===== src/rtl/lanes_rx_align_ctrl.sv =====
// rtl/lanes_rx_align_ctrl.sv - two-lane receive symbol alignment controller
module lanes_rx_align_ctrl #(
  parameter int unsigned GOOD_LOCK = 64,
  parameter int unsigned BAD_LIMIT = 8,
  parameter int unsigned WINDOW    = 64,
  parameter int unsigned MAX_SLIP  = 132
) (
  input  logic       clk,
  input  logic       rst,
  input  logic       rx_en,
  input  logic [1:0] gen_speed,
  input  logic       sym_valid,
  input  logic       sym_strobe,
  input  logic [3:0] lane_0_hdr,
  input  logic [3:0] lane_1_hdr,
  output logic       enable_deser,
  output logic       rx_locked,
  output logic       align_timeout,
  output logic [7:0] slip_count
);

  typedef enum logic [2:0] {
    S_IDLE   = 3'd0,
    S_HUNT   = 3'd1,
    S_VERIFY = 3'd2,
    S_LOCKED = 3'd3,
    S_SLIP   = 3'd4
  } state_t;

  localparam logic [7:0] C_GOOD_LOCK = 8'(GOOD_LOCK);
  localparam logic [7:0] C_BAD_LIMIT = 8'(BAD_LIMIT);
  localparam logic [7:0] C_WINDOW    = 8'(WINDOW);
  localparam logic [7:0] C_MAX_SLIP  = 8'(MAX_SLIP);

  state_t     r_state, w_state_nxt;
  logic [1:0] r_speed;
  logic [7:0] r_good_cnt, w_good_cnt_nxt;
  logic [7:0] r_win_cnt, w_win_cnt_nxt;
  logic [7:0] r_bad_cnt, w_bad_cnt_nxt;
  logic [7:0] r_slip_tmo, w_slip_tmo_nxt;
  logic [7:0] r_slip_count, w_slip_count_nxt;
  logic       r_restart, w_restart_nxt;
  logic       r_enable, w_enable_nxt;
  logic       r_locked, w_locked_nxt;
  logic       r_timeout, w_timeout_nxt;

  logic       w_evt;
  logic       w_gen4;
  logic       w_good;
  logic       w_speed_chg;
  logic [7:0] w_good_inc;
  logic [7:0] w_win_inc;
  logic [7:0] w_bad_inc;
  logic [7:0] w_slip_inc;
  logic [7:0] w_tmo_inc;

  // Per-lane sync header check for the currently registered speed.
  function automatic logic hdr_ok(input logic [3:0] h, input logic [1:0] spd);
    logic ok;
    case (spd)
      2'b01:   ok = (h == 4'b0101) || (h == 4'b1010);
      2'b10:   ok = h[1] ^ h[0];
      default: ok = 1'b1;
    endcase
    return ok;
  endfunction

  assign w_evt       = sym_strobe & sym_valid;
  assign w_gen4      = (r_speed == 2'b00) || (r_speed == 2'b11);
  assign w_good      = hdr_ok(lane_0_hdr, r_speed) & hdr_ok(lane_1_hdr, r_speed);
  assign w_speed_chg = (gen_speed != r_speed);
  assign w_good_inc  = (r_good_cnt == 8'hFF) ? r_good_cnt : r_good_cnt + 8'd1;
  assign w_win_inc   = r_win_cnt + 8'd1;
  assign w_bad_inc   = r_bad_cnt + {7'd0, ~w_good};
  assign w_slip_inc  = (r_slip_count == 8'hFF) ? r_slip_count : r_slip_count + 8'd1;
  assign w_tmo_inc   = r_slip_tmo + 8'd1;

  // Register every piece of state; speed copy tracks the input every cycle.
  always_ff @(posedge clk or posedge rst) begin
    if (rst) begin
      r_state      <= S_IDLE;
      r_speed      <= 2'b00;
      r_good_cnt   <= 8'd0;
      r_win_cnt    <= 8'd0;
      r_bad_cnt    <= 8'd0;
      r_slip_tmo   <= 8'd0;
      r_slip_count <= 8'd0;
      r_restart    <= 1'b0;
      r_enable     <= 1'b0;
      r_locked     <= 1'b0;
      r_timeout    <= 1'b0;
    end else begin
      r_state      <= w_state_nxt;
      r_speed      <= gen_speed;
      r_good_cnt   <= w_good_cnt_nxt;
      r_win_cnt    <= w_win_cnt_nxt;
      r_bad_cnt    <= w_bad_cnt_nxt;
      r_slip_tmo   <= w_slip_tmo_nxt;
      r_slip_count <= w_slip_count_nxt;
      r_restart    <= w_restart_nxt;
      r_enable     <= w_enable_nxt;
      r_locked     <= w_locked_nxt;
      r_timeout    <= w_timeout_nxt;
    end
  end

  // Next-state and next-output decisions: rx_en drop, then speed restart, then per-state rules.
  always_comb begin
    w_state_nxt      = r_state;
    w_good_cnt_nxt   = r_good_cnt;
    w_win_cnt_nxt    = r_win_cnt;
    w_bad_cnt_nxt    = r_bad_cnt;
    w_slip_tmo_nxt   = r_slip_tmo;
    w_slip_count_nxt = r_slip_count;
    w_restart_nxt    = r_restart;
    w_enable_nxt     = r_enable;
    w_locked_nxt     = r_locked;
    w_timeout_nxt    = 1'b0;

    if (!rx_en) begin
      w_state_nxt      = S_IDLE;
      w_enable_nxt     = 1'b0;
      w_locked_nxt     = 1'b0;
      w_good_cnt_nxt   = 8'd0;
      w_win_cnt_nxt    = 8'd0;
      w_bad_cnt_nxt    = 8'd0;
      w_slip_tmo_nxt   = 8'd0;
      w_slip_count_nxt = 8'd0;
      w_restart_nxt    = 1'b0;
    end else if ((r_state != S_IDLE) && w_speed_chg) begin
      // Restart slip: reframes the deserializer but is not counted as an alignment slip.
      w_state_nxt      = S_SLIP;
      w_enable_nxt     = 1'b0;
      w_locked_nxt     = 1'b0;
      w_good_cnt_nxt   = 8'd0;
      w_win_cnt_nxt    = 8'd0;
      w_bad_cnt_nxt    = 8'd0;
      w_slip_tmo_nxt   = 8'd0;
      w_slip_count_nxt = 8'd0;
      w_restart_nxt    = 1'b1;
    end else begin
      case (r_state)
        S_IDLE: begin
          w_state_nxt  = S_HUNT;
          w_enable_nxt = 1'b1;
        end
        S_HUNT, S_VERIFY: begin
          if (w_evt) begin
            if ((r_state == S_HUNT && w_gen4) ||
                (w_good && r_state == S_VERIFY && w_good_inc == C_GOOD_LOCK)) begin
              w_state_nxt    = S_LOCKED;
              w_locked_nxt   = 1'b1;
              w_good_cnt_nxt = 8'd0;
              w_win_cnt_nxt  = 8'd0;
              w_bad_cnt_nxt  = 8'd0;
              w_slip_tmo_nxt = 8'd0;
            end else if (w_good) begin
              w_state_nxt    = S_VERIFY;
              w_good_cnt_nxt = (r_state == S_HUNT) ? 8'd1 : w_good_inc;
            end else begin
              w_state_nxt    = S_SLIP;
              w_enable_nxt   = 1'b0;
              w_good_cnt_nxt = 8'd0;
              w_restart_nxt  = 1'b0;
            end
          end
        end
        S_LOCKED: begin
          if (w_evt) begin
            if (w_bad_inc == C_BAD_LIMIT) begin
              w_state_nxt   = S_SLIP;
              w_enable_nxt  = 1'b0;
              w_locked_nxt  = 1'b0;
              w_win_cnt_nxt = 8'd0;
              w_bad_cnt_nxt = 8'd0;
              w_restart_nxt = 1'b0;
            end else if (w_win_inc == C_WINDOW) begin
              w_win_cnt_nxt = 8'd0;
              w_bad_cnt_nxt = 8'd0;
            end else begin
              w_win_cnt_nxt = w_win_inc;
              w_bad_cnt_nxt = w_bad_inc;
            end
          end
        end
        S_SLIP: begin
          w_state_nxt   = S_HUNT;
          w_enable_nxt  = 1'b1;
          w_restart_nxt = 1'b0;
          if (!r_restart) begin
            w_slip_count_nxt = w_slip_inc;
            if (w_tmo_inc == C_MAX_SLIP) begin
              w_timeout_nxt  = 1'b1;
              w_slip_tmo_nxt = 8'd0;
            end else begin
              w_slip_tmo_nxt = w_tmo_inc;
            end
          end
        end
        default: begin
          w_state_nxt  = S_IDLE;
          w_enable_nxt = 1'b0;
        end
      endcase
    end
  end

  assign enable_deser  = r_enable;
  assign rx_locked     = r_locked;
  assign align_timeout = r_timeout;
  assign slip_count    = r_slip_count;

endmodule


===== config.mk =====
export PLATFORM = asap7
export DESIGN_NAME = lanes_rx_align_ctrl
export DESIGN_NICKNAME = d
export VERILOG_FILES = /design/src/rtl/lanes_rx_align_ctrl.sv
export SDC_FILE = /design/constraint.sdc
export NUM_CORES = 1
export LEC_CHECK = 0
export BUFFER_PORTS_ARGS = -buffer_cell BUFx2_ASAP7_75t_R
export CAP_MARGIN = 25
export CORE_MARGIN = 1
export CORE_UTILIZATION = 55
export CORNER = WC
export CTS_CLUSTER_SIZE = 24
export DETAILED_ROUTE_END_ITERATION = 8
export PLACE_DENSITY_LB_ADDON = 0.15
export SYNTH_ARGS = -nofsm -noshare
export SYNTH_HDL_FRONTEND = slang
export SYNTH_SLANG_ARGS = --single-unit

===== constraint.sdc =====
# times in ps, capacitances in fF
create_clock -name clk -period 525 [get_ports clk]
set_input_delay 26.25 -clock clk [delete_from_list [all_inputs] [get_ports clk]]
set_output_delay 26.25 -clock clk [all_outputs]
set_load 2 [all_outputs]

==> impl_results.md, run 1 <==
* Post-synthesis sequential area ratio at 0.403
* Pwr Density at 4030 nW/um^2
* Area leader, netlist: DFFASRHQNx1
* Synth Register Bits at 49
* Top cell type's share of synthesized area at 0.403
* Share of layout cells above drive strength 1 at 0.312
* Antenna diodes at 0
* Global-route wire length before repair at about 1.4 mm
* Core area at about 81 um^2
* Drt pass-1 iters at 4
* Clock latency on the worst-skew pair at 89 ps
* Vias per cell at 6.57
* TritonCTS Buffers at 5
* Sequence of cells on the critical path: OR4x1, NOR2x2, AND4x1, AND4x2, BUFx2, NOR2x1, OA211x2, AO21x1, AO32x1
* Xor/xnor cell area share of the yosys netlist at 0.0417
* DRT Wirelength at 814 um
* CTS tree: done
* Largest net degree at the start of global routing at 38
* Critical R2R Capture: r_slip_tmo[1]
* Post-synth top cells: 50 x INVx1, 49 x DFFASRHQNx1, 25 x AO21x1
* LEAKAGE at ~570 nW
* Hold Path Stages at 4
* DRT antenna net count at 0
* Final Cell Area at roughly 55 um^2
* WL per Instance at roughly 1.6 um
* Post-Place Cells at a little under 500
* Nets at between 400 and 500
* Unrepaired setup endpoints after global routing: true
* Async SR Flop Fraction at 1.00
* 1st-iter DRT viols at 95
* DR vias at between 3,000 and 4,000
* Simple-Gate Fraction of Synth Area at 0.269
* Post-synthesis share of cell area spent on full adders, half adders and majority gates at 0.00285
* All-layer global routing usage at 0.0828
* Vias in the first global route at between 3,000 and 4,000
* Post-synthesis compound-gate area fraction at 0.199
* Setup CP Type: reg -> reg
* # rows at 33
* Mapped Area at between 40 and 50 um^2
* GP Congestion at around 0.52
* Max Cap Viol at 0
* H-Tree Depth at 2
* Status: finished, final reports clean
* Initial core utilization at 0.567
* Worst ir drop on vdd at 1.70 mV
* Crit path time final at 520 ps
* Final setup viols at 0
* Slew Viols, Final at 0
* Non-Filler Instances at between 500 and 600
* Critical path's slowest cell: DFFASRHQNx1
* Netlist cell types at 36
* Number of port buffers at 25
* Setup Skew at roughly 13 ps
* Reg2Reg Depth at 9
* CP arrival at 609 ps
* Die area at 124 um^2
* Most frequent cell after synthesis: INVx1
* Syn Area/Cell at around 0.13 um^2
* Data required time of the critical path at 614 ps
* Final Hold Fails at 0
* Crit end category: flop
* Main synth FF type: DFFASRHQNx1
* Remaining routing DRC violations at 0
* HP Start: gen_speed[1]
* Relative slew slack at 0.226
* Worst Max-Slew Pin Slew at ~250 ps
* Placed wire-length estimate at 630 um
* Worst path max stage delay at 109 ps
* Fmax at around 1.9 GHz
* Yosys warns at 1
* Area grow syn2layout at 18.5%
* CTS root buffer: BUFx2
* M3 routed WL at 414 um
* Die Span Y at ~11 um
* Total gr overflow at 0
* Worst r2r src: r_good_cnt[3]
* Period Utilization, post-route at 0.991
* Setup TNS at 0 ps
* CP max FO at 8
* DRT M2 WL at 317 um
* Worst-path clk slew at 78 ps
* Hold WS at 4.83 ps
* M4 routed WL at 68 um
* Top post-synthesis cells by area: DFFASRHQNx1 40%, AO21x1 4.7%, INVx1 4.7%
* Clock Tree Buf Depth at 2
* Worst Hold End: r_speed[1]
* I/O pin total at 26
* # clock sinks at slightly below 50
* Min-delay worst type: in -> reg
* Main combinational cell family by area after synthesis: simple AND/OR/NAND/NOR gates
* Setup crit start kind: flop
* FF-to-FF setup slack at 5 ps
* Post-Synthesis Cells at 343
* Final worst slack at 4.52 ps
* Place WS at around 2.6 ps
* Dpl cell area at ~53 um^2
* Die X at between 10 and 15 um
-- cell usage in the layout (no fill, tap or decap), drive strengths merged, types with 5 or more instances in the layout --
cell type  Yosys  final
AND2          14     14
OAI22         10     10
AO21          25     25
OA21          15     15
NOR3           5      5
OAI21          8      8
XOR2           6      6
DFFASRHQN     49     49
AND3          19     19
OR2            9      9
OR4           10     10
OR3           19     19
INV           50     53
BUF           19     74
AND4          15     15
NAND2         15     15
AO32           5      5
NOR2          21     21
TIEHI          1     49
XNOR2          6      6
-- cell families (layout without fill, tap and decap cells) --
group,Yosys count,count (layout)
xor gates and xnor gates,12,12
adders and majority gates,1,1
DFF,49,49
other,1,49
buffers and inverters,69,127
and+or+nand+nor,131,131
AOI/OAI and AO/OA,80,80
-- sequential cells by signal (all words and copies together), names as in the netlist --
signal         count
r_state            3
r_slip_tmo         8
r_speed            2
slip_count         8
rx_locked          1
r_restart          1
r_good_cnt         8
align_timeout      1
enable_deser       1
r_bad_cnt          8
r_win_cnt          8
-- worst max path at each step --
| stage | start | depth (start not counted) | slack, ps | to |
|---|---|---|---|---|
| 2_1_floorplan | r_good_cnt[1] | 9 | -20 | r_win_cnt[5] |
| 3_3_place_gp | r_good_cnt[3] | 9 | 6 | r_win_cnt[3] |
| 3_5_place_dp | r_good_cnt[3] | 9 | 3 | r_win_cnt[3] |
| 4_1_cts | r_good_cnt[2] | 8 | 0.8 | r_bad_cnt[5] |
| 5_1_grt | r_good_cnt[3] | 9 | -11 | r_win_cnt[3] |
| 6_report | r_good_cnt[3] | 9 | 5 | r_slip_tmo[1] |
-- metrics by stage --
step | power [W] | util
6_report | 0.000220 | 0.672
5_1_grt | 0.000228 | 0.672
4_1_cts | 0.000216 | 0.663
3_5_place_dp | 0.000174 | 0.646
3_3_place_gp | 0.000173 | 0.646
2_1_floorplan | 0.000156 | -
-- layer usage --
layer  GRT usage  up-vias  part of all wire
M7             0        -                 0
M6             0        0                 0
M5        0.0146        0             0.017
M4        0.0225       18             0.084
M3         0.172      168              0.51
M2         0.193     1859              0.39
M1             -     1337                 -
-- what timing repair did --
| item | in CTS | in global routing |
|---|---|---|
| hold buffers | 9 | 0 |
| endpoints found under the hold margin | 40 | 0 |
| pin swaps | 1 | 2 |
| setup buffers | 0 | 6 |
| gates resized for setup | 3 | 7 |
| endpoints found under the setup margin | 4 | 17 |
-- final cells by class --
class | count | area, um^2
clock buffers | 5 | 0.365
clock inverters | 3 | 0.262
fillers | 456 | 26.7
inverters | 50 | 2.20
multi-input cells | 224 | 23.9
flip-flops and latches | 49 | 18.6
well taps | 66 | 1.92
tie cells | 49 | 2.14
repair buffers | 69 | 5.23
-- report_power, final --
group          switching (W)  internal [W]  leakage [nW]
logic              0.0000601     0.0000545           470
clock network      0.0000302     0.0000104          8.96
registers         0.00000521     0.0000590          91.1
-- critical path, delay by kind of cell (launching register included) --
| family | cells | cell delay (ps) |
|---|---|---|
| and+or+nand+nor | 5 | 227 |
| AOI/OAI and AO/OA | 3 | 155 |
| DFF | 1 | 109 |
| buffers and inverters | 1 | 31 |
(Power assumes the default switching activity.)
==> run 2, diff against run 1 <==
--- a/config.mk
+++ b/config.mk
@@ -8,8 +8,9 @@
 export BUFFER_PORTS_ARGS = -buffer_cell BUFx2_ASAP7_75t_R
 export CAP_MARGIN = 25
 export CORE_MARGIN = 1
-export CORE_UTILIZATION = 55
+export CORE_UTILIZATION = 56
 export CORNER = WC
+export CTS_BUF_LIST = BUFx2_ASAP7_75t_R
 export CTS_CLUSTER_SIZE = 24
 export DETAILED_ROUTE_END_ITERATION = 8
 export PLACE_DENSITY_LB_ADDON = 0.15
==> run 2 against run 1 <==
  * Clock-buffer cell count stayed put
  * Sequential power is 1% lower
  * Clock power is 7.4% lower
  * Largest power group unchanged
  * Die area down 1.5%
  * Critical path depth is the same
==> impl_results.md, run 2 (same netlist as run 1, synthesis figures left out) <==
* Setup Skew at 12.5 ps (-0.474 ps)
* Unrepaired setup endpoints after global routing: true
* 1st-iter DRT viols at 74 (-22%)
* Place WS at -5.50 ps (-8.12 ps)
* Setup CP Type: reg -> reg
* Core area at 80.4 um^2 (-1.2%)
* Largest net degree at the start of global routing at 32 (-16%)
* Status: finished, final reports clean
* Worst path max stage delay at 107 ps (-2 ps)
* Total gr overflow at 0 (unchanged)
* CTS tree: done
* Worst ir drop on vdd at 1.38 mV (-19%)
* CP max FO at 5 (-3)
* Clock latency on the worst-skew pair at 88 ps (-2 ps)
* All-layer global routing usage at 0.0841 (+0.00133)
* H-Tree Depth at 2 (unchanged)
* Crit path time final at 519 ps (-1.61 ps)
* Hold WS at 6.31 ps (+1.48 ps)
* Min-delay worst type: in -> async
* Antenna diodes at 0 (unchanged)
* GP Congestion at 0.530 (+2.4%)
* Sequence of cells on the critical path: OR4x1, NOR2x2, AND4x1, AND4x2, OA31x2, NOR2x2, BUFx2, OAI21x1, AND3x1
* Non-Filler Instances at 522 (+1.4%)
* Setup crit start kind: flop
* Setup TNS at 0 ps (unchanged)
* Nets at 470 (+1.5%)
* TritonCTS Buffers at 5 (unchanged)
* Vias per cell at 6.58 (+0.15%)
* Crit end category: flop
* Relative slew slack at 0.336 (+0.110)
* Area grow syn2layout at 19.8%
* CTS root buffer: BUFx2
* Worst Max-Slew Pin Slew at 212 ps (-35.2 ps)
* Vias in the first global route at 3,253 (+3.4%)
* # rows at 33 (unchanged)
* Data required time of the critical path at 588 ps (-26 ps)
* Drt pass-1 iters at 2 (-2)
* Initial core utilization at 0.574 (+0.00680)
* CP arrival at 582 ps (-28 ps)
* Global-route wire length before repair at 1.39 mm (+0.29%)
* Placed wire-length estimate at 630 um (about the same)
* Final worst slack at 6.13 ps (+1.61 ps)
* WL per Instance at 1.60 um (+1.3%)
* WP buf/inv at 1 (unchanged)
* Die area at 123 um^2 (-1.5%)
* Die Span Y at 11.1 um (-0.74%)
* I/O pin total at 26 (unchanged)
* Period Utilization, post-route at 0.988 (-0.00307)
* Fmax at 1.93 GHz (+0.31%)
* Final Power at 0.000218 W (-1.0%)
* Post-Place Cells at 494 (+0.41%)
* # clock sinks at 49 (unchanged)
* Max Cap Viol at 0 (unchanged)
* Crit path max-delay family: simple AND/OR/NAND/NOR gates
* Final setup viols at 0 (unchanged)
* DRT antenna net count at 0 (unchanged)
* Fillers at 434 (-4.8%)
* LEAKAGE at 578 nW (+1.4%)
* Worst-path clk slew at 72 ps (-6 ps)
* Number of port buffers at 25 (unchanged)
* DR vias at 3,433 (+1.5%)
* Critical path's slowest cell: DFFASRHQNx1
* Share of layout cells above drive strength 1 at 0.320 (+0.00837)
* Slew Viols, Final at 0 (unchanged)
* Remaining routing DRC violations at 0 (unchanged)
* Commonest non-fill, non-tap cells in the layout: 75 x BUFx2, 49 x INVx1, 49 x DFFASRHQNx1, 49 x TIEHIx1, 25 x AO21x1
* Final Hold Fails at 0 (unchanged)
* Most common library cell in the layout ignoring fill and taps: BUFx2
* Clock Tree Buf Depth at 2 (unchanged)
* Die X at 11.1 um (-0.74%)
* Most common cell type on the critical path: NOR2x2
* Pwr Density at 3940 nW/um^2 (-2.1%)
* DRT Wirelength at 836 um (+2.7%)
==> run 2: per-stage QoR <==
step                area (um^2)   util
finish                     55.2  0.687
detailed placement         52.6  0.655
global placement           52.6  0.655
CTS                        54.1  0.674
global route               55.2  0.687
floorplan                  48.3      -
==> run 2: worst min-delay path, stage by stage <==
cell	delay, ps
BUFx2	23
BUFx2	27
INVx2	82
==> run 2: repair_timing <==
item,CTS,global route
hold buffers,9,0
setup buffers,1,9
cloned,0,1
setup endpoints to repair,11,18
gates resized for setup,4,4
hold endpoints to repair,34,0
pin swaps,2,5
==> run 2: per-layer routing <==
layer	vias to the layer above	wire (um)	share of wire	track usage
M7	-	0	0	0
M6	0	0	0	0
M5	0	10	0.012	0.0140
M4	15	79	0.094	0.0207
M3	186	430	0.51	0.181
M2	1880	316	0.38	0.192
M1	1352	-	-	-
==> run 2: final cells by class <==
| class | instances | area [um^2] | area share |
|---|---|---|---|
| inverters | 50 | 2.20 | 0.0399 |
| multi-input cells | 225 | 24.2 | 0.438 |
| flip-flops and latches | 49 | 18.6 | 0.336 |
| well taps | 66 | 1.92 | 0.0348 |
| tie cells | 49 | 2.14 | 0.0388 |
| repair buffers | 75 | 5.60 | 0.101 |
| clock buffers | 5 | 0.365 | 0.00660 |
| clock inverters | 3 | 0.219 | 0.00396 |
==> run 2: path summary, 6_finish.rpt <==
kind                               startpoint       endpoint  slack (ps)  cells after the start
worst max-delay path            r_good_cnt[0]   r_win_cnt[7]           6                      9
worst max register to register  r_good_cnt[0]   r_win_cnt[7]           6                      9
worst min register to register   r_win_cnt[5]   r_win_cnt[5]          84                      1
worst min-delay path                      rst   r_win_cnt[3]           6                      3
min in group clk                 gen_speed[0]     r_speed[0]          15                      4
max in group asynchronous                 rst  slip_count[3]         363                      4
==> run 2: report_power, final <==
part | switching [W] | internal (W)
registers | 0.00000439 | 0.0000589
clock network | 0.0000279 | 0.00000968
logic | 0.0000614 | 0.0000547
total | 0.0000937 | 0.000123
==> run 3, diff against run 2 <==
--- a/config.mk
+++ b/config.mk
@@ -8,7 +8,7 @@
 export BUFFER_PORTS_ARGS = -buffer_cell BUFx2_ASAP7_75t_R
 export CAP_MARGIN = 25
 export CORE_MARGIN = 1
-export CORE_UTILIZATION = 56
+export CORE_UTILIZATION = 49
 export CORNER = WC
 export CTS_BUF_LIST = BUFx2_ASAP7_75t_R
 export CTS_CLUSTER_SIZE = 24
==> run 3 against run 2 <==
  * Cell count decreased by 0.77%
  * First-iteration DRC count unchanged
  * Clock-buffer cell count is the same
  * Sequential share of layout area is 0.43 points higher
  * Design area decreased by 1.3%
  * Power decreased by 1.1%
  * Critical path type unchanged
  * Largest cell class unchanged
==> impl_results.md, run 3 (same netlist as run 1, synthesis figures left out) <==
* Status: finished, final reports clean
* FF-to-FF setup slack at 3 ps (-3 ps)
* WL per Instance at 1.57 um (-2.0%)
* Reg2Reg Depth at 8 (-1)
* Period Utilization, post-route at 0.995 (+0.00651)
* Worst-path clk slew at 71 ps (about the same)
* Area grow syn2layout at 18.3%
* Die Span Y at 11.7 um (+5.7%)
* Setup CP Type: reg -> reg
* I/O pin total at 26 (unchanged)
* CTS tree: done
* CTS root buffer: BUFx2
* Drt pass-1 iters at 4 (+2)
* Sequence of cells on the critical path: OR4x1, NOR2x2, AND4x1, AND4x2, OA31x2, OR2x2, AND5x1, AO21x1
* Final Hold Fails at 0 (unchanged)
* Total gr overflow at 0 (unchanged)
* Nets at 462 (-1.7%)
* Max Cap Viol at 0 (unchanged)
* Global-route wire length before repair at 1.39 mm (+0.29%)
* Clock Tree Buf Depth at 2 (unchanged)
* DRT Wirelength at 813 um (-2.8%)
* Final Cell Area at 54.5 um^2 (-1.3%)
* Setup TNS at 0 ps (unchanged)
* Fmax at 1.91 GHz (-0.65%)
* DRT antenna net count at 0 (unchanged)
* Final setup viols at 0 (unchanged)
* Worst r2r src: r_good_cnt[3]
* WP buf/inv at 0 (-1)
* Crit path time final at 522 ps (+3.42 ps)
* CP arrival at 583 ps (+2 ps)
* Crit path max-delay family: simple AND/OR/NAND/NOR gates
* Remaining routing DRC violations at 0 (unchanged)
* Number of port buffers at 25 (unchanged)
* Relative slew slack at 0.267 (-0.0699)
* Vias per cell at 6.48 (-1.5%)
* Worst ir drop on vdd at 1.56 mV (+13%)
* 1st-iter DRT viols at 74 (unchanged)
* Data required time of the critical path at 586 ps (-2 ps)
* Setup crit start kind: flop
* H-Tree Depth at 2 (unchanged)
* Initial core utilization at 0.505 (-0.0691)
* GP Congestion at 0.520 (-1.9%)
* Critical R2R Capture: r_win_cnt[6]
* Final worst slack at 2.72 ps (-3.42 ps)
* CP max FO at 6 (+1)
* GR peak layer: M2
* Unrepaired setup endpoints after global routing: true
* TritonCTS Buffers at 5 (unchanged)
* Antenna diodes at 0 (unchanged)
* M4 Usage GRT at 0.0215 (+0.000762)
* Critical path's slowest cell: DFFASRHQNx1
* Critical Path Stages at 8 (-1)
* Min-delay worst type: in -> async
* Crit end category: flop
* All-layer global routing usage at 0.0764 (-0.00772)
* Core area at 91.3 um^2 (+14%)
* LEAKAGE at 566 nW (-2.1%)
* # rows at 35 (+6.1%)
* Worst Max-Slew Pin Slew at 235 ps (+22.4 ps)
* Global routing usage on M2 at 0.178 (-0.0137)
* M3 usage in global routing at 0.158 (-0.0225)
* Placed wire-length estimate at 645 um (+2.3%)
* # clock sinks at 49 (unchanged)
* Dpl cell area at 52.6 um^2 (unchanged)
* Commonest non-fill, non-tap cells in the layout: 66 x BUFx2, 49 x INVx1, 49 x DFFASRHQNx1, 49 x TIEHIx1, 25 x AO21x1
* Die X at 11.7 um (+5.7%)
* Most common library cell in the layout ignoring fill and taps: BUFx2
* Setup Skew at 10.1 ps (-2.39 ps)
* Clock latency on the worst-skew pair at 86 ps (-2 ps)
* Place WS at -1.93 ps (+3.58 ps)
* Pwr Density at 3950 nW/um^2 (+0.19%)
* Slew Viols, Final at 0 (unchanged)
* Share of layout cells above drive strength 1 at 0.310 (-0.00991)
* DR vias at 3,355 (-2.3%)
* Largest net degree at the start of global routing at 35 (+9.4%)
* Die area at 137 um^2 (+12%)
* Worst path max stage delay at 107 ps (about the same)
* Vias in the first global route at 3,188 (-2.0%)
run 3: worst max-delay path by stage:
stage                  startpoint            to  slack (ps)
finish              r_good_cnt[3]  r_win_cnt[6]           3
global route        r_good_cnt[3]  r_win_cnt[6]         -13
CTS                 r_good_cnt[2]  r_win_cnt[6]          -2
detailed placement  r_good_cnt[3]  r_win_cnt[3]          -2
global placement    r_good_cnt[3]  r_win_cnt[3]           7
floorplan           r_good_cnt[1]  r_win_cnt[5]         -20
run 3: final cells by class:
cell class | instances | area, um^2
fill | 538 | 36.8
clock buffer | 5 | 0.365
multi-input combinational | 224 | 23.9
timing repair buffer | 68 | 5.12
sequential | 49 | 18.6
tie | 49 | 2.14
clock inverter | 3 | 0.219
tap | 70 | 2.04
inverter | 50 | 2.20
run 3: report_power, final:
group	switching [W]	internal (W)
registers	0.00000519	0.0000589
logic	0.0000598	0.0000529
clock network	0.0000281	0.00000970
run 3: what timing repair did:
action / CTS / global route
pin swaps: 1 / 4
setup buffers: 3 / 2
hold buffers: 9 / 0
resized for setup: 3 / 5
endpoints found under the hold margin: 37 / 0
endpoints found under the setup margin: 11 / 25
run 3: layer usage:
metal | vias up | part of all wire | routed length [um]
M5 | 0 | 0.022 | 18
M4 | 23 | 0.069 | 56
M7 | - | 0 | 0
M6 | 0 | 0 | 0
M2 | 1850 | 0.40 | 328
M1 | 1335 | - | -
M3 | 147 | 0.50 | 409
run 3: worst min-delay path: stages:
cell	delay, ps
BUFx2	23
BUFx2	28
INVx2	86
run 3: per-stage QoR:
stage	utilization	std cells	hold WS, ps	power [W]
5_1_grt	0.597	518	2.04	0.000225
6_report	0.597	518	9.85	0.000215
2_1_floorplan	-	391	7.39	0.000156
3_5_place_dp	0.576	496	37.4	0.000173
4_1_cts	0.594	516	5.44	0.000213
3_3_place_gp	0.576	496	37.3	0.000172
